Note: the PDK is modified. The flow below ran on IHP SG13G2 with a modified .lib file, in which the cells' delays, pin capacitances and power were randomly rescaled. The results are therefore not those of the original IHP SG13G2. The other PDK files (.lef, .gds, wire RC) are unchanged.

**src/rtl/shift_reg_sequencer_pkg.sv**
```systemverilog
// Shared encodings for the shift register sequencer: command opcodes and FSM states.
package shift_reg_seq_pkg;

  localparam int OP_W = 2;

  typedef enum logic [OP_W-1:0] {
    OP_LOAD = 2'b00,
    OP_SHL  = 2'b01,
    OP_SHR  = 2'b10,
    OP_CLR  = 2'b11
  } op_e;

  typedef enum logic [1:0] {
    ST_IDLE  = 2'b00,
    ST_LOAD  = 2'b01,
    ST_SHIFT = 2'b10,
    ST_DONE  = 2'b11
  } state_e;

endpackage

```
**src/rtl/shift_reg_sequencer_if.sv**
```systemverilog
// Command channel between a requester and the sequencer (valid/ready handshake).
interface shift_reg_sequencer_if
  import shift_reg_seq_pkg::*;
#(
  parameter int REG_WIDTH = 8,
  parameter int CNT_W     = $clog2(REG_WIDTH) + 1
);

  logic                 cmd_valid;
  logic                 cmd_ready;
  logic [OP_W-1:0]      cmd_op;
  logic [CNT_W-1:0]     cmd_count;
  logic [REG_WIDTH-1:0] cmd_data;

  modport master (
    output cmd_valid,
    output cmd_op,
    output cmd_count,
    output cmd_data,
    input  cmd_ready
  );

  modport slave (
    input  cmd_valid,
    input  cmd_op,
    input  cmd_count,
    input  cmd_data,
    output cmd_ready
  );

endinterface

```
**src/rtl/shift_reg_sequencer_counter.sv**
```systemverilog
// Shift-cycle down-counter; loads the requested count clamped to MAX_COUNT.
module sat_down_counter #(
  parameter int CNT_W     = 4,
  parameter int MAX_COUNT = 8
) (
  input  logic             clk,
  input  logic             rst_n,
  input  logic             load,
  input  logic [CNT_W-1:0] load_value,
  input  logic             en,
  output logic             last
);

  localparam logic [CNT_W-1:0] SAT = CNT_W'(MAX_COUNT);

  logic [CNT_W-1:0] value;

  always_ff @(posedge clk) begin
    if (!rst_n) begin
      value <= '0;
    end else if (load) begin
      value <= (load_value > SAT) ? SAT : load_value;
    end else if (en && (value != '0)) begin
      value <= value - CNT_W'(1);
    end
  end

  assign last = (value == CNT_W'(1));

endmodule

```
**src/rtl/shift_reg_sequencer.sv**
```systemverilog
// Turns LOAD/SHIFT/CLEAR commands into registered load/shift strobes for a shift register.
//
// state    | meaning
// ---------+---------------------------------------------------
// ST_IDLE  | ready for a command (cmd_ready high)
// ST_LOAD  | load strobe high for one cycle (LOAD or CLEAR)
// ST_SHIFT | shift strobe high, one cycle per counted shift
// ST_DONE  | done pulse, back to idle next cycle
module shift_reg_sequencer
  import shift_reg_seq_pkg::*;
#(
  parameter int REG_WIDTH = 8,
  parameter int CNT_W     = $clog2(REG_WIDTH) + 1
) (
  input  logic                 clk,
  input  logic                 rst_n,
  shift_reg_sequencer_if.slave cmd,
  output logic                 load,
  output logic                 shift_en,
  output logic                 shift_left_right,
  output logic [REG_WIDTH-1:0] data_in,
  output logic                 busy,
  output logic                 done
);

  state_e state, next_state;
  op_e    op;
  logic   ready_q;
  logic   accept;
  logic   is_shift_op;
  logic   cnt_last;

  assign op          = op_e'(cmd.cmd_op);
  assign accept      = cmd.cmd_valid && ready_q;
  assign is_shift_op = (op == OP_SHL) || (op == OP_SHR);
  assign cmd.cmd_ready = ready_q;

  sat_down_counter #(
    .CNT_W     (CNT_W),
    .MAX_COUNT (REG_WIDTH)
  ) u_shift_cnt (
    .clk        (clk),
    .rst_n      (rst_n),
    .load       (accept && is_shift_op),
    .load_value (cmd.cmd_count),
    .en         (state == ST_SHIFT),
    .last       (cnt_last)
  );

  always_comb begin
    next_state = state;
    case (state)
      ST_IDLE: begin
        if (accept) begin
          if (is_shift_op) begin
            next_state = (cmd.cmd_count == '0) ? ST_DONE : ST_SHIFT;
          end else begin
            next_state = ST_LOAD;
          end
        end
      end
      ST_LOAD:  next_state = ST_DONE;
      ST_SHIFT: if (cnt_last) next_state = ST_DONE;
      ST_DONE:  next_state = ST_IDLE;
      default:  next_state = ST_IDLE;
    endcase
  end

  // Outputs are decoded from next_state so each strobe is a flop aligned with its state.
  always_ff @(posedge clk) begin
    if (!rst_n) begin
      state            <= ST_IDLE;
      ready_q          <= 1'b0;
      load             <= 1'b0;
      shift_en         <= 1'b0;
      shift_left_right <= 1'b0;
      data_in          <= '0;
      busy             <= 1'b0;
      done             <= 1'b0;
    end else begin
      state    <= next_state;
      ready_q  <= (next_state == ST_IDLE);
      load     <= (next_state == ST_LOAD);
      shift_en <= (next_state == ST_SHIFT);
      busy     <= (next_state != ST_IDLE);
      done     <= (next_state == ST_DONE);
      if (accept) begin
        case (op)
          OP_LOAD: data_in <= cmd.cmd_data;
          OP_CLR:  data_in <= '0;
          OP_SHL:  if (cmd.cmd_count != '0) shift_left_right <= 1'b1;
          OP_SHR:  if (cmd.cmd_count != '0) shift_left_right <= 1'b0;
          default: ;
        endcase
      end
    end
  end

endmodule

```
**src/flat_wrapper.sv**
```systemverilog
// flat-port wrapper written by rule: the top's interface ports become plain ports
module shift_reg_sequencer_flat import shift_reg_seq_pkg::*;
#(
  parameter int REG_WIDTH = 8,
  parameter int CNT_W     = $clog2(REG_WIDTH) + 1
)
  (clk, rst_n, load, shift_en, shift_left_right, data_in, busy, done, cmd_cmd_valid, cmd_cmd_op, cmd_cmd_count, cmd_cmd_data, cmd_cmd_ready);
  shift_reg_sequencer_if #(.REG_WIDTH(REG_WIDTH), .CNT_W(CNT_W)) cmd_i ();
  input  logic clk;
  input  logic rst_n;
  output logic load;
  output logic shift_en;
  output logic shift_left_right;
  output logic [REG_WIDTH-1:0] data_in;
  output logic busy;
  output logic done;
  input wire logic [$bits(cmd_i.cmd_valid)-1:0] cmd_cmd_valid;
  input wire logic [$bits(cmd_i.cmd_op)-1:0] cmd_cmd_op;
  input wire logic [$bits(cmd_i.cmd_count)-1:0] cmd_cmd_count;
  input wire logic [$bits(cmd_i.cmd_data)-1:0] cmd_cmd_data;
  output wire logic [$bits(cmd_i.cmd_ready)-1:0] cmd_cmd_ready;
  assign cmd_i.cmd_valid = cmd_cmd_valid;
  assign cmd_i.cmd_op = cmd_cmd_op;
  assign cmd_i.cmd_count = cmd_cmd_count;
  assign cmd_i.cmd_data = cmd_cmd_data;
  assign cmd_cmd_ready = cmd_i.cmd_ready;
  shift_reg_sequencer #(.REG_WIDTH(REG_WIDTH), .CNT_W(CNT_W)) u_core (.clk(clk), .rst_n(rst_n), .cmd(cmd_i), .load(load), .shift_en(shift_en), .shift_left_right(shift_left_right), .data_in(data_in), .busy(busy), .done(done));
endmodule
```
**config.mk**
```make
export PLATFORM = ihp-sg13g2
export DESIGN_NAME = shift_reg_sequencer_flat
export DESIGN_NICKNAME = d
export VERILOG_FILES = /design/src/rtl/shift_reg_sequencer_pkg.sv /design/src/rtl/shift_reg_sequencer_if.sv /design/src/rtl/shift_reg_sequencer_counter.sv /design/src/rtl/shift_reg_sequencer.sv /design/src/flat_wrapper.sv
export SDC_FILE = /design/constraint.sdc
export NUM_CORES = 1
export LEC_CHECK = 0
export ABC_CLOCK_PERIOD_IN_PS = 2200
export BUFFER_PORTS_ARGS = -buffer_cell sg13g2_buf_2
export CAP_MARGIN = 20
export CORE_AREA = 25 25 88 91
export DETAILED_ROUTE_END_ITERATION = 16
export DIE_AREA = 0 0 113 116
export LIB_FILES = /design/modified/sg13g2_stdcell_typ_1p20V_25C.lib
export PLACE_DENSITY_LB_ADDON = 0.25
export SLEW_MARGIN = 20
export SYNTH_ARGS = -nofsm -noshare
export SYNTH_HDL_FRONTEND = slang
export SYNTH_SLANG_ARGS = --single-unit
```
**constraint.sdc**
```tcl
create_clock -name clk -period 2.2 [get_ports clk]
set_input_delay 0 -clock clk [delete_from_list [all_inputs] [get_ports clk]]
set_output_delay 0 -clock clk [all_outputs]
set_load 0.1 [all_outputs]
```
**ihp-sg13g2_excerpts/config.mk**
```make
# From ihp-sg13g2/config.mk (excerpt)
# A value set with ?= is a default, which the design's own settings replace.
export DONT_USE_CELLS += \
sg13g2_lgcp_1 \
sg13g2_sighold \
sg13g2_slgcp_1 \
sg13g2_dfrbp_2
export MIN_ROUTING_LAYER    ?= Metal2
export MAX_ROUTING_LAYER    ?= Metal5
```
**ihp-sg13g2_excerpts/tech.lef**
```lef
# From ihp-sg13g2/lef/sg13g2_tech.lef (excerpt)
LAYER Metal2
  TYPE ROUTING ;
  DIRECTION VERTICAL ;
  PITCH 0.48 ;
  WIDTH 0.20 ;
END Metal2
LAYER Metal3
  TYPE ROUTING ;
  DIRECTION HORIZONTAL ;
  PITCH 0.42 ;
  WIDTH 0.20 ;
END Metal3
LAYER Metal4
  TYPE ROUTING ;
  DIRECTION VERTICAL ;
  PITCH 0.48 ;
  WIDTH 0.20 ;
END Metal4
LAYER Metal5
  TYPE ROUTING ;
  DIRECTION HORIZONTAL ;
  PITCH 0.42 ;
  WIDTH 0.20 ;
END Metal5
# From ihp-sg13g2/lef/sg13g2_stdcell.lef (excerpt)
SITE CoreSite
  CLASS CORE ;
  SIZE 0.48 BY 3.78 ;
END CoreSite
```
**ihp-sg13g2_excerpts/setRC.tcl**
```tcl
# From ihp-sg13g2/setRC.tcl (excerpt)
# kohm/um and pF/um, for estimates until the routed wires are extracted.
set_layer_rc -layer Metal2 -resistance 2.53519E-03 -capacitance 1.69121E-04
set_layer_rc -layer Metal3 -resistance 1.54329E-03 -capacitance 1.82832E-04
set_layer_rc -layer Metal4 -resistance 6.31424E-04 -capacitance 1.66454E-04
set_layer_rc -layer Metal5 -resistance 6.84051E-04 -capacitance 8.57431E-05
set_wire_rc -signal -resistance 2.07259E-03 -capacitance 1.73072E-04
set_wire_rc -clock -resistance 2.48603E-03 -capacitance 1.44812E-04
```
**ihp-sg13g2_excerpts/modified/cells.lib**
```liberty
/* modified .lib (not the original values) */
/* Excerpt of the modified library that the flow read. Cells: for some kinds of gate, the type with
   the most instances after synthesis of the first run. It also covers part of the worst setup path
   after synthesis of the first run. Delay tables are given for some arcs of that path, cut to the
   rows and columns near its slews and loads. The other tables are samples, cut to their first index
   points. Other cells, attributes and tables are omitted. */
/* /design/modified/sg13g2_stdcell_typ_1p20V_25C.lib (modified) */
library (sg13g2_stdcell_typ_1p20V_25C) {
  delay_model : table_lookup;
  capacitive_load_unit (1,pf);
  leakage_power_unit : "1pW";
  time_unit : "1ns";
  voltage_unit : "1V";
  nom_voltage : 1.2;
  power_lut_template (POWER_7x7ds1) {
    variable_1 : input_transition_time;
    variable_2 : total_output_net_capacitance;
  }
  lu_table_template (TIMING_DELAY_7x7ds1) {
    variable_1 : input_net_transition;
    variable_2 : total_output_net_capacitance;
  }
  power_lut_template (passive_POWER_7x1ds1) {
    variable_1 : input_transition_time;
  }
  cell (sg13g2_a21oi_1) {
    area : 9.072;
    cell_leakage_power : 46.9356;
    pin (Y) {
      direction : "output";
      function : "!((A1*A2)+B1)";
      timing () {
        related_pin : "A1";
        timing_sense : negative_unate;
        timing_type : combinational;
        cell_rise (TIMING_DELAY_7x7ds1) {
          index_1 ("0.0186, 0.0966, 0.174");
          index_2 ("0.001, 0.0234, 0.039");
          values ( \
            "0.0548849, 0.209083, 0.314421", \
            "0.0849979, 0.24706, 0.352894", \
            "0.101482, 0.278989, 0.38617" \
          );
        }
      }
      internal_power () {
        related_pin : "B1";
        rise_power (POWER_7x7ds1) {
          index_1 ("0.0186, 0.0966");
          index_2 ("0.001, 0.0234");
          values ( \
            "0.00222683, 0.00267113", \
            "0.0021678, 0.00242401" \
          );
        }
      }
    }
    pin (A1) {
      direction : "input";
      capacitance : 0.00295364;
      rise_capacitance : 0.0029262;
      fall_capacitance : 0.00298108;
    }
    pin (A2) {
      direction : "input";
      capacitance : 0.0029885;
      rise_capacitance : 0.0030339;
      fall_capacitance : 0.0029431;
    }
    pin (B1) {
      direction : "input";
      capacitance : 0.00282072;
      rise_capacitance : 0.00288982;
      fall_capacitance : 0.00275163;
    }
  }
  cell (sg13g2_and2_1) {
    area : 9.072;
    cell_leakage_power : 50.9157;
    pin (X) {
      direction : "output";
      function : "(A*B)";
      timing () {
        related_pin : "A";
        timing_sense : positive_unate;
        timing_type : combinational;
        cell_rise (TIMING_DELAY_7x7ds1) {
          index_1 ("0.0186, 0.0966");
          index_2 ("0.001, 0.0234, 0.039");
          values ( \
            "0.0716013, 0.145889, 0.193088", \
            "0.106366, 0.181705, 0.228822" \
          );
        }
      }
    }
    pin (A) {
      direction : "input";
      capacitance : 0.00246628;
      rise_capacitance : 0.00246804;
      fall_capacitance : 0.00246452;
    }
    pin (B) {
      direction : "input";
      capacitance : 0.00246004;
      rise_capacitance : 0.00251181;
      fall_capacitance : 0.00240826;
    }
  }
  cell (sg13g2_buf_1) {
    area : 7.2576;
    cell_leakage_power : 71.7061;
    pin (X) {
      direction : "output";
      function : "A";
      timing () {
        related_pin : "A";
        timing_sense : positive_unate;
        timing_type : combinational;
        cell_rise (TIMING_DELAY_7x7ds1) {
          index_1 ("0.0186, 0.0966");
          index_2 ("0.001, 0.0234");
          values ( \
            "0.0844915, 0.196036", \
            "0.141056, 0.253688" \
          );
        }
      }
    }
    pin (A) {
      direction : "input";
      capacitance : 0.00217285;
      rise_capacitance : 0.00220102;
      fall_capacitance : 0.00214469;
    }
  }
  cell (sg13g2_dfrbpq_1) {
    area : 48.9888;
    cell_leakage_power : 321.625;
    pin (Q) {
      direction : "output";
      function : "IQ";
      timing () {
        related_pin : "CLK";
        timing_sense : non_unate;
        timing_type : rising_edge;
        cell_rise (TIMING_DELAY_7x7ds1) {
          index_1 ("0.0186, 0.0966, 0.174");
          index_2 ("0.0648, 0.108, 0.18");
          values ( \
            "0.50848, 0.688989, 0.989746", \
            "0.565715, 0.746343, 1.04729", \
            "0.60426, 0.784832, 1.08566" \
          );
        }
      }
    }
    pin (CLK) {
      direction : "input";
      capacitance : 0.00371137;
      rise_capacitance : 0.00397893;
      fall_capacitance : 0.00339922;
      internal_power () {
        rise_power (passive_POWER_7x1ds1) {
          index_1 ("0.0186, 0.0966");
          values ( \
            "0.0196633, 0.0189757" \
          );
        }
      }
    }
    pin (D) {
      direction : "input";
      capacitance : 0.00190229;
      rise_capacitance : 0.00188877;
      fall_capacitance : 0.00191582;
    }
    pin (RESET_B) {
      direction : "input";
      capacitance : 0.00681612;
      rise_capacitance : 0.00682943;
      fall_capacitance : 0.00680503;
    }
    ff (IQ,IQN) {
      clear : "RESET_B'";
      clocked_on : "CLK";
      next_state : "D";
    }
  }
  cell (sg13g2_inv_1) {
    area : 5.4432;
    cell_leakage_power : 23.3112;
    pin (Y) {
      direction : "output";
      function : "!(A)";
      timing () {
        related_pin : "A";
        timing_sense : negative_unate;
        timing_type : combinational;
        cell_rise (TIMING_DELAY_7x7ds1) {
          index_1 ("0.0186, 0.0966, 0.174");
          index_2 ("0.001, 0.0234");
          values ( \
            "0.0261172, 0.107819", \
            "0.0505884, 0.161771", \
            "0.0628133, 0.204508" \
          );
        }
      }
    }
    pin (A) {
      direction : "input";
      capacitance : 0.00309685;
      rise_capacitance : 0.00315274;
      fall_capacitance : 0.00304097;
    }
  }
  cell (sg13g2_nand2_2) {
    area : 10.8864;
    pin (Y) {
      direction : "output";
      function : "!(A*B)";
      timing () {
        related_pin : "B";
        timing_sense : negative_unate;
        timing_type : combinational;
        cell_fall (TIMING_DELAY_7x7ds1) {
          index_1 ("0.6408, 1.263");
          index_2 ("0.001, 0.0468");
          values ( \
            "0.194285, 0.595374", \
            "0.251398, 0.809535" \
          );
        }
      }
    }
    pin (A) {
      direction : "input";
      capacitance : 0.00525612;
      rise_capacitance : 0.00534317;
      fall_capacitance : 0.00516909;
    }
    pin (B) {
      direction : "input";
      capacitance : 0.00537034;
      rise_capacitance : 0.00559517;
      fall_capacitance : 0.00514551;
    }
  }
  cell (sg13g2_nand2b_1) {
    area : 9.072;
    cell_leakage_power : 52.7334;
    pin (Y) {
      direction : "output";
      function : "!(!A_N*B)";
    }
    pin (A_N) {
      direction : "input";
      capacitance : 0.00210765;
      rise_capacitance : 0.00213577;
      fall_capacitance : 0.00207952;
    }
    pin (B) {
      direction : "input";
      capacitance : 0.00284385;
      rise_capacitance : 0.00295509;
      fall_capacitance : 0.00273262;
    }
  }
  cell (sg13g2_nor2_1) {
    area : 7.2576;
    cell_leakage_power : 42.291;
    pin (Y) {
      direction : "output";
      function : "!(A+B)";
      internal_power () {
        related_pin : "B";
        rise_power (POWER_7x7ds1) {
          index_1 ("0.0186, 0.0966");
          index_2 ("0.001, 0.0234, 0.039");
          values ( \
            "0.00311319, 0.00369548, 0.00369898", \
            "0.00299693, 0.00334247, 0.00339197" \
          );
        }
      }
    }
    pin (A) {
      direction : "input";
      capacitance : 0.00392248;
      rise_capacitance : 0.00388571;
      fall_capacitance : 0.00395924;
    }
    pin (B) {
      direction : "input";
      capacitance : 0.00376559;
      rise_capacitance : 0.00386067;
      fall_capacitance : 0.00367049;
    }
  }
  cell (sg13g2_nor2_2) {
    area : 10.8864;
    pin (Y) {
      direction : "output";
      function : "!(A+B)";
      timing () {
        related_pin : "B";
        timing_sense : negative_unate;
        timing_type : combinational;
        cell_rise (TIMING_DELAY_7x7ds1) {
          index_1 ("0.174, 0.3294, 0.6408");
          index_2 ("0.001, 0.0234, 0.039, 0.0648");
          values ( \
            "0.10627, 0.276358, 0.363247, 0.495573", \
            "0.131315, 0.350545, 0.456035, 0.605803", \
            "0.164198, 0.455749, 0.59324, 0.781225" \
          );
        }
      }
    }
    pin (A) {
      direction : "input";
      capacitance : 0.00748628;
      rise_capacitance : 0.0074273;
      fall_capacitance : 0.00754526;
    }
    pin (B) {
      direction : "input";
      capacitance : 0.00722957;
      rise_capacitance : 0.00741894;
      fall_capacitance : 0.00704019;
    }
  }
  cell (sg13g2_nor2b_1) {
    area : 9.072;
    pin (Y) {
      direction : "output";
      function : "!(A+!B_N)";
      timing () {
        related_pin : "A";
        timing_sense : negative_unate;
        timing_type : combinational;
        cell_fall (TIMING_DELAY_7x7ds1) {
          index_1 ("0.3294, 0.6408");
          index_2 ("0.001, 0.0234");
          values ( \
            "0.117578, 0.351489", \
            "0.149145, 0.480103" \
          );
        }
      }
    }
    pin (A) {
      direction : "input";
      capacitance : 0.00377129;
      rise_capacitance : 0.00386662;
      fall_capacitance : 0.00367596;
    }
    pin (B_N) {
      direction : "input";
      capacitance : 0.00292305;
      rise_capacitance : 0.00296201;
      fall_capacitance : 0.0028841;
    }
  }
  cell (sg13g2_nor4_2) {
    area : 21.7728;
    pin (Y) {
      direction : "output";
      function : "!(A+B+C+D)";
      timing () {
        related_pin : "C";
        timing_sense : negative_unate;
        timing_type : combinational;
        cell_rise (TIMING_DELAY_7x7ds1) {
          index_1 ("0.0966, 0.174");
          index_2 ("0.001, 0.0468, 0.078");
          values ( \
            "0.196932, 0.671396, 0.987746", \
            "0.224147, 0.712928, 1.02969" \
          );
        }
      }
    }
    pin (A) {
      direction : "input";
      capacitance : 0.00742896;
      rise_capacitance : 0.00734313;
      fall_capacitance : 0.00751477;
    }
    pin (B) {
      direction : "input";
      capacitance : 0.00737514;
      rise_capacitance : 0.00735275;
      fall_capacitance : 0.00739751;
    }
    pin (C) {
      direction : "input";
      capacitance : 0.00731696;
      rise_capacitance : 0.00735319;
      fall_capacitance : 0.00728072;
    }
    pin (D) {
      direction : "input";
      capacitance : 0.00713882;
      rise_capacitance : 0.0073771;
      fall_capacitance : 0.00690055;
    }
  }
  cell (sg13g2_o21ai_1) {
    area : 9.072;
    cell_leakage_power : 54.4552;
    pin (Y) {
      direction : "output";
      function : "!((A1+A2)*B1)";
      timing () {
        related_pin : "A1";
        timing_sense : negative_unate;
        timing_type : combinational;
        cell_rise (TIMING_DELAY_7x7ds1) {
          index_1 ("0.0186, 0.0966, 0.174");
          index_2 ("0.001, 0.0234, 0.039");
          values ( \
            "0.0695152, 0.232572, 0.344223", \
            "0.0991622, 0.266273, 0.378219", \
            "0.118439, 0.295116, 0.407471" \
          );
        }
      }
    }
    pin (A1) {
      direction : "input";
      capacitance : 0.00340527;
      rise_capacitance : 0.00349882;
      fall_capacitance : 0.00331171;
    }
    pin (A2) {
      direction : "input";
      capacitance : 0.00337401;
      rise_capacitance : 0.00356282;
      fall_capacitance : 0.0031852;
    }
    pin (B1) {
      direction : "input";
      capacitance : 0.00324173;
      rise_capacitance : 0.00333262;
      fall_capacitance : 0.00315084;
    }
  }
  cell (sg13g2_or2_1) {
    area : 9.072;
    cell_leakage_power : 56.2985;
    pin (X) {
      direction : "output";
      function : "(A+B)";
      timing () {
        related_pin : "A";
        timing_sense : positive_unate;
        timing_type : combinational;
        cell_rise (TIMING_DELAY_7x7ds1) {
          index_1 ("0.0186, 0.0966, 0.174");
          index_2 ("0.001, 0.0234, 0.039");
          values ( \
            "0.0896231, 0.194522, 0.263581", \
            "0.148713, 0.254445, 0.323587", \
            "0.18682, 0.293934, 0.363011" \
          );
        }
      }
    }
    pin (A) {
      direction : "input";
      capacitance : 0.00246875;
      rise_capacitance : 0.0024593;
      fall_capacitance : 0.00247819;
    }
    pin (B) {
      direction : "input";
      capacitance : 0.00229712;
      rise_capacitance : 0.00234896;
      fall_capacitance : 0.00224527;
    }
  }
  cell (sg13g2_tiehi) {
    area : 7.2576;
    cell_leakage_power : 40.6463;
    pin (L_HI) {
      direction : "output";
      function : "1";
    }
  }
  cell (sg13g2_xnor2_1) {
    area : 14.5152;
    cell_leakage_power : 70.1161;
    pin (Y) {
      direction : "output";
      function : "!(A^B)";
      timing () {
        related_pin : "A";
        timing_sense : non_unate;
        timing_type : combinational;
        cell_rise (TIMING_DELAY_7x7ds1) {
          index_1 ("0.0186, 0.0966");
          index_2 ("0.001, 0.0234, 0.039");
          values ( \
            "0.0957371, 0.32809, 0.486371", \
            "0.144211, 0.384706, 0.543627" \
          );
        }
      }
    }
    pin (A) {
      direction : "input";
      capacitance : 0.00657749;
      rise_capacitance : 0.00661633;
      fall_capacitance : 0.00653866;
    }
    pin (B) {
      direction : "input";
      capacitance : 0.00595332;
      rise_capacitance : 0.00597824;
      fall_capacitance : 0.0059284;
    }
  }
}
```
Results with the modified .lib:
# Use of the excerpt's cells after synthesis of the first run
[synth_cell_usage] cell_type="dfrbpq_1" count=20 total_area_um2=979.8
[synth_cell_usage] cell_type="nor2_1" count=16 total_area_um2=116.1
[synth_cell_usage] cell_type="inv_1" count=12 total_area_um2=65.3
[synth_cell_usage] cell_type="a21oi_1" count=11 total_area_um2=99.8
[synth_cell_usage] cell_type="nand2b_1" count=7 total_area_um2=63.5
[synth_cell_usage] cell_type="buf_1" count=4 total_area_um2=29.0
[synth_cell_usage] cell_type="and2_1" count=3 total_area_um2=27.2
[synth_cell_usage] cell_type="nor2b_1" count=3 total_area_um2=27.2
[synth_cell_usage] cell_type="o21ai_1" count=3 total_area_um2=27.2
[synth_cell_usage] cell_type="nor4_2" count=2 total_area_um2=43.5
[synth_cell_usage] cell_type="xnor2_1" count=1 total_area_um2=14.5
[synth_cell_usage] cell_type="nand2_2" count=1 total_area_um2=10.9
[synth_cell_usage] cell_type="nor2_2" count=1 total_area_um2=10.9
[synth_cell_usage] cell_type="or2_1" count=1 total_area_um2=9.1
[synth_cell_usage] cell_type="tiehi" count=1 total_area_um2=7.3
[synth_cell_usage] cell_type="types not in the excerpt (7)" count=26 total_area_um2=313.9
[synth_cell_usage] cell_type="all cells" count=112 total_area_um2=1845.2

# Cell delays on the worst setup path before layout of the first run
# OpenSTA, ideal clock, no wires.
[synth_launch] path_kind="register to register" launch_clock_arrival_ns=0.0000
[synth_path_arcs] cell_type="dfrbpq_1" pins="CLK -> Q" edges="rise -> rise" input_slew_ns=0.0000 fanout=3 load_pF=0.1085 cell_delay_ns=0.6775
[synth_path_arcs] cell_type="nand2_2" pins="B -> Y" edges="rise -> fall" input_slew_ns=0.6710 fanout=5 load_pF=0.0200 cell_delay_ns=0.3662
[synth_path_arcs] cell_type="nor2_2" pins="B -> Y" edges="fall -> rise" input_slew_ns=0.2660 fanout=9 load_pF=0.0336 cell_delay_ns=0.3842
[synth_path_arcs] cell_type="nor2b_1" pins="A -> Y" edges="rise -> fall" input_slew_ns=0.3316 fanout=1 load_pF=0.0073 cell_delay_ns=0.1836
[synth_path_arcs] cell_type="nor4_2" pins="C -> Y" edges="fall -> rise" input_slew_ns=0.1406 fanout=1 load_pF=0.0019 cell_delay_ns=0.2218
[synth_path_end] t_arrival_ns=1.8332 t_required_ns=1.9500 path_slack_ns=0.1168

Results with the modified .lib:
==> results_dict.tcl, run 1 <==
set metrics [dict create \
    cts-htree-levels 2 \
    critical_path_class "in2reg" \
    syn_avg_cell_area_sq_um 16.5 \
    cp_cell_sequence "dlygate4sd3_1 > buf_2 > xnor2_1 > nor2_2 > buf_1 > nor2_1 > a221oi_1" \
    period_needed_ns 1.96 \
    period_share_pct 89.1 \
    clk_transition_reported_paths_ns 0.12 \
    cts_buffers 5 \
    power.leakage_nw 71.9 \
    clockBufferDepth 2 \
    p_per_area_mw_per_mm2 509 \
    drtAntennaViolNets 0 \
    clk_latency_ns 0.37 \
    metal2_length_um 2090 \
    syn_to_final_growth_pct 30.5 \
    viasPerCell 5.21 \
    diodes 0 \
    endpoint_kind "flop" \
    die_y_um 116 \
    hold_ws_ns 0.0199 \
    max_slew.worst_pin.slew_ns 0.549 \
    final_core_util_pct 60.0 \
    r2r-start "u_core.state[1]$_SDFF_PN0_" \
    rsz0062_at_grt "false" \
    fmax_mhz 510 \
    gp_congestion 0.498 \
    design_power_total_mw 1.23 \
    synth_cells 112 \
    clock-sinks 20 \
    start_util_pct 46.0 \
    wl_metal4_um 91 \
    post_drt_wl_per_cell_um 21.3 \
    grt_pass1_wl_um 5850 \
    grt_max_degree 9 \
    r2r_cells 4 \
    fin_tns_setup_ns 0 \
    synth-seq-area-share_pct 53.1 \
    vias 917 \
    ys_warn_count 1 \
    drv_cap 0 \
    wirelength_um 3740 \
    outcome "complete, no violations" \
    hold_viol_final 0 \
    nNetsFinal 195 \
    num_rows 17 \
    cp.required_ns 2.36 \
    grt_pass1_vias 928 \
    drt-initial-drc-count 53 \
    grt_overflow 0 \
    placed_area_sq_mm 0.00223 \
    drtPass1Iterations 4 \
    finalMaxSlewViolations 0 \
    r2r_slack_ns 0.37 \
    final-setup-viol-count 0 \
    layout-drive-gt1-share_pct 22.2 \
    path_max_fanout 6 \
    design_area_sq_mm 0.00241 \
    die_area_sq_mm 0.0131 \
    hold_class "in2reg" \
    rr_endpoint "u_core.u_shift_cnt.value[2]$_SDFFE_PN0P_" \
    arrival_ns 2.12 \
    cts_tree "built" \
    core_area_sq_mm 0.00401 \
    fp.dieW_um 113 \
    hold-path-cell-count 5 \
    synth-seq-cells 20 \
    drv_fanout 0 \
    relSlewSlack_pct 78.1 \
    slowest_stage "dlygate4sd3_1" \
    metal3_length_um 1560 \
    slowest_delay_ns 0.62 \
    drc 0 \
    grt_usage_pct 4.16 \
    portBuffers 30 \
    cts_root_buffer "buf_2" \
    netlist_area_sq_mm 0.00185 \
    finClkSkew_ns 0.0156 \
    crit_end "u_core.u_shift_cnt.value[1]$_SDFFE_PN0P_" \
    tap_cells 0 \
    post-dp-hpwl_um 3010 \
    ios 31 \
    ys_types 22 \
    antenna_found_initial 0 \
    crit_start "cmd_cmd_op[0]" \
    peakVddDrop_mv 4.00 \
    crit_path_start_kind "input pin" \
]
## layout make-up
cell class                      instances  area (sq um)
Clock buffer                            5          45.4
Multi-Input combinational cell         74           719
Fill cell                             233          1600
Tie cell                               20           145
Timing Repair Buffer                   45           454
Inverter                               12          65.3
Sequential cell                        20           980
## registers in the layout, indices dropped and copies added (netlist names)
signal,count
u_core.shift_en,1
u_core.done,1
u_core.cmd.cmd_ready,1
u_core.shift_left_right,1
u_core.u_shift_cnt.value,4
u_core.data_in,8
u_core.load,1
u_core.state,2
u_core.busy,1
## worst min path at each step
stage | start | end | slack, ns
after CTS | cmd_cmd_data[4] | u_core.data_in[4]$_SDFFE_PN0P_ | 0.007
final | cmd_cmd_data[4] | u_core.data_in[4]$_SDFFE_PN0P_ | 0.02
after global routing | cmd_cmd_data[4] | u_core.data_in[4]$_SDFFE_PN0P_ | 0.00006
after detailed placement | rst_n | u_core.busy$_SDFF_PN0_ | 0.28
after floorplan | rst_n | u_core.busy$_SDFF_PN0_ | 0.11
after global placement | rst_n | u_core.busy$_SDFF_PN0_ | 0.28
## Yosys cell counts
cell | count | area, sq um
a21oi_1 | 11 | 99.8
a221oi_1 | 4 | 58.1
and2_1 | 3 | 27.2
and3_1 | 1 | 12.7
buf_1 | 4 | 29.0
buf_16 | 1 | 45.4
dfrbpq_1 | 20 | 980
inv_1 | 12 | 65.3
nand2_1 | 2 | 14.5
nand2_2 | 1 | 10.9
nand2b_1 | 7 | 63.5
nand3_1 | 2 | 18.1
nor2_1 | 16 | 116
nor2_2 | 1 | 10.9
nor2b_1 | 3 | 27.2
nor3_1 | 5 | 45.4
nor4_1 | 11 | 120
nor4_2 | 2 | 43.5
o21ai_1 | 3 | 27.2
or2_1 | 1 | 9.07
tiehi | 1 | 7.26
xnor2_1 | 1 | 14.5
## worst max-delay path, delay by kind of cell
family | cells | cell delay (ns)
and+or+nand+nor | 2 | 0.47
AOI/OAI and AO/OA | 1 | 0.20
xor gates and xnor gates | 1 | 0.33
buffers and inverters | 3 | 1.10
## layer usage
layer | track usage [%] | share of wire [%]
Metal2 | 11.0 | 56
Metal3 | 6.16 | 42
Metal4 | 0 | 2.4
Metal5 | 0 | 0
## timing repair
item | 4_1_cts | 5_1_grt
hold endpoints to repair | 10 | 0
hold buffers | 8 | 0
gates resized for setup | 0 | 0
endpoints found under the setup margin | 0 | 0
setup buffers | 0 | 0
## cell usage in the layout, fill, tap and decap left out
cell type      synthesis  final
inv_1                 12     12
dlygate4sd3_1          0      8
nor4_1                11     11
nor3_1                 5      5
or2_1                  1      1
and3_1                 1      1
nand2b_1               7      7
nor4_2                 2      2
dfrbpq_1              20     20
buf_2                  0     35
xnor2_1                1      1
tiehi                  1     20
nand2_1                2      2
nand2_2                1      1
and2_1                 3      3
nor2_1                16     16
nand3_1                2      2
o21ai_1                3      3
buf_1                  4      7
a21oi_1               11     11
a221oi_1               4      4
nor2_2                 1      1
nor2b_1                3      3
## cell families after synthesis
family / synth area share (%)
other: 0.393
XOR/XNOR: 0.787
flip-flops: 53.1
AND/OR/NAND/NOR: 28.1
buffers and inverters: 7.57
AO/OA/AOI/OAI: 10.0
## stage by stage
step           setup slack (ns)  instances
6_report                  0.241        176
5_1_grt                   0.148        176
4_1_cts                   0.229        176
3_5_place_dp              0.449        163
3_3_place_gp              0.530        163
2_1_floorplan             0.117        131
## power by group
| part | total (mW) | internal, mW | switching (mW) |
|---|---|---|---|
| registers | 0.923 | 0.912 | 0.0105 |
| clock network | 0.140 | 0.0531 | 0.0871 |
| logic | 0.163 | 0.0597 | 0.104 |
Note: power is estimated with default switching activity, not from simulation.
==> run 2: changes to the inputs <==
--- a/config.mk
+++ b/config.mk
@@ -5,9 +5,9 @@
 export SDC_FILE = /design/constraint.sdc
 export NUM_CORES = 1
 export LEC_CHECK = 0
-export ABC_CLOCK_PERIOD_IN_PS = 2200
+export ABC_CLOCK_PERIOD_IN_PS = 2150
 export BUFFER_PORTS_ARGS = -buffer_cell sg13g2_buf_2
-export CAP_MARGIN = 20
+export CAP_MARGIN = 10
 export CORE_AREA = 25 25 88 91
 export DETAILED_ROUTE_END_ITERATION = 16
 export DIE_AREA = 0 0 113 116
==> constraint.sdc (replaced) <==
create_clock -name clk -period 2.15 [get_ports clk]
set_input_delay 0 -clock clk [delete_from_list [all_inputs] [get_ports clk]]
set_output_delay 0 -clock clk [all_outputs]
set_load 0.1 [all_outputs]
Results with the modified .lib:
==> run 2 against run 1 <==
  * Sequential share of layout area is 0.54 points lower
  * Routed wire length is 2.6% lower
  * Via count is 1.2% lower
  * Setup slack worse by 0.029 ns
  * Hold slack better by 0.0017 ns
  * Non-clock buffer count is 2 higher
  * Critical path depth is 1 lower
  * Flip-flop and latch count stayed put
  * Highest routed layer unchanged
  * Die area stayed put
==> results_dict.tcl, run 2 (synthesis results as in run 1) <==
set metrics [dict create \
    period_share_pct 90.2 \
    arrival_ns 2.04 \
    gp_congestion 0.498 \
    cts_resized 0 \
    drc 0 \
    mostFrequentLayoutCells "35 x buf_2, 20 x dfrbpq_1, 20 x tiehi" \
    die_area_sq_mm 0.0131 \
    relSlewSlack_pct 77.8 \
    fin_tns_setup_ns 0 \
    layout_commonest_cell "buf_2" \
    max_slew.worst_pin.slew_ns 0.556 \
    largest_reg_flops 8 \
    cp.required_ns 2.25 \
    multi_input_area_sq_um 719 \
    fill_cells 230 \
    fp.dieW_um 113 \
    hold_ws_ns 0.0216 \
    rr_endpoint "u_core.u_shift_cnt.value[2]$_SDFFE_PN0P_" \
    antenna_found_initial 0 \
    drtPass1Iterations 4 \
    core_area_sq_mm 0.00401 \
    postCtsHoldBufs 10 \
    cts_buffers 5 \
    finalMaxSlewViolations 0 \
    p_per_area_mw_per_mm2 514 \
    wirelength_um 3640 \
    clock-sinks 20 \
    power.leakage_nw 71.6 \
    wl_metal4_um 49 \
    peakVddDrop_mv 3.49 \
    r2r_cells 4 \
    clk_transition_reported_paths_ns 0.12 \
    seq_area_sq_um 980 \
    path_max_fanout 4 \
    largest_register "u_core.data_in" \
    r2r-start "u_core.state[1]$_SDFF_PN0_" \
    period_needed_ns 1.94 \
    nNetsFinal 197 \
    grt_max_degree 9 \
    final-setup-viol-count 0 \
    endpoint_kind "flop" \
    grt_usage_pct 4.07 \
    grt_overflow 0 \
    top_regs "u_core.data_in: 8 flops, u_core.u_shift_cnt.value: 4 flops, u_core.state: 2 flops" \
    cts_root_buffer "buf_2" \
    metal2_length_um 2080 \
    start_util_pct 46.0 \
    clockBufferDepth 2 \
    ios 31 \
    diodes 0 \
    metal3_length_um 1520 \
    min_from "cmd_cmd_data[2]" \
    syn_to_final_growth_pct 32.3 \
    holdPathEnd "u_core.data_in[2]$_SDFFE_PN0P_" \
    cts-htree-levels 2 \
    die_y_um 116 \
    final_cells 178 \
    hold-path-cell-count 5 \
    post_drt_wl_per_cell_um 20.5 \
    cts_tree "built" \
    drt-initial-drc-count 49 \
    crit_path_start_kind "input pin" \
    layout-drive-gt1-share_pct 21.9 \
    rsz0062_at_grt "false" \
    grt_pass1_vias 944 \
    drv_fanout 0 \
    num_rows 17 \
    finClkSkew_ns 0.00888 \
    portBuffers 30 \
    fmax_mhz 516 \
    tap_cells 0 \
    critical_path_class "in2reg" \
    placedCellCount 163 \
    post-dp-hpwl_um 2960 \
    clk_latency_ns 0.36 \
    hold_viol_final 0 \
    postCtsSetupRepairBufs 0 \
    hold_class "in2reg" \
    r2r_slack_ns 0.30 \
    grt_pass1_wl_um 5780 \
    viasPerCell 5.09 \
    outcome "complete, no violations" \
    vias 906 \
    drtAntennaViolNets 0 \
    drv_cap 0 \
]
[run 2: cell types whose count changed in the layout (fill, tap and decap cells not counted)]
cell / before / now
dlygate4sd3_1: 8 / 10
[run 2: how the worst max path moves through the flow]
stage	startpoint	to	slack, ns	depth (start not counted)
floorplan	u_core.cmd.cmd_ready$_SDFF_PN0_	u_core.done$_SDFF_PN0_	0.07	4
global placement	u_core.state[1]$_SDFF_PN0_	u_core.u_shift_cnt.value[2]$_SDFFE_PN0P_	0.48	4
detailed placement	u_core.state[1]$_SDFF_PN0_	u_core.u_shift_cnt.value[2]$_SDFFE_PN0P_	0.39	4
CTS	cmd_cmd_count[2]	u_core.load$_SDFF_PN0_	0.19	6
global route	u_core.state[1]$_SDFF_PN0_	u_core.u_shift_cnt.value[2]$_SDFFE_PN0P_	0.1	4
finish	cmd_cmd_count[2]	u_core.load$_SDFF_PN0_	0.21	6
[run 2: where the power goes]
group,internal [mW],switching [mW]
clock,0.0543,0.0875
sequential,0.934,0.0104
combinational,0.0634,0.106
[run 2: worst max-delay path, stage by stage]
cell	delay [ns]
dlygate4sd3_1	0.61
buf_2	0.16
nor4_1	0.53
or2_1	0.28
a221oi_1	0.20
nor3_1	0.26
[run 2: layer usage]
metal,share of wire (%),global-route usage (%)
Metal2,57,10.5
Metal4,1.3,0
Metal5,0,0
Metal3,42,6.19
[run 2: final cells by class]
class	instances	share of cell area [%]
sequential	20	40.1
multi-input combinational	74	29.4
timing repair buffer	47	19.9
tie	20	5.95
inverter	12	2.68
clock buffer	5	1.86
[run 2: per-stage QoR]
stage	instance area, sq um	power, mW	util (%)	setup WS [ns]
after floorplan	1980	1.09	-	0.0668
after global placement	2230	1.13	55.7	0.481
after detailed placement	2230	1.13	55.7	0.389
after CTS	2440	1.26	60.9	0.189
after global routing	2440	1.29	60.9	0.0981
final	2440	1.25	60.9	0.212
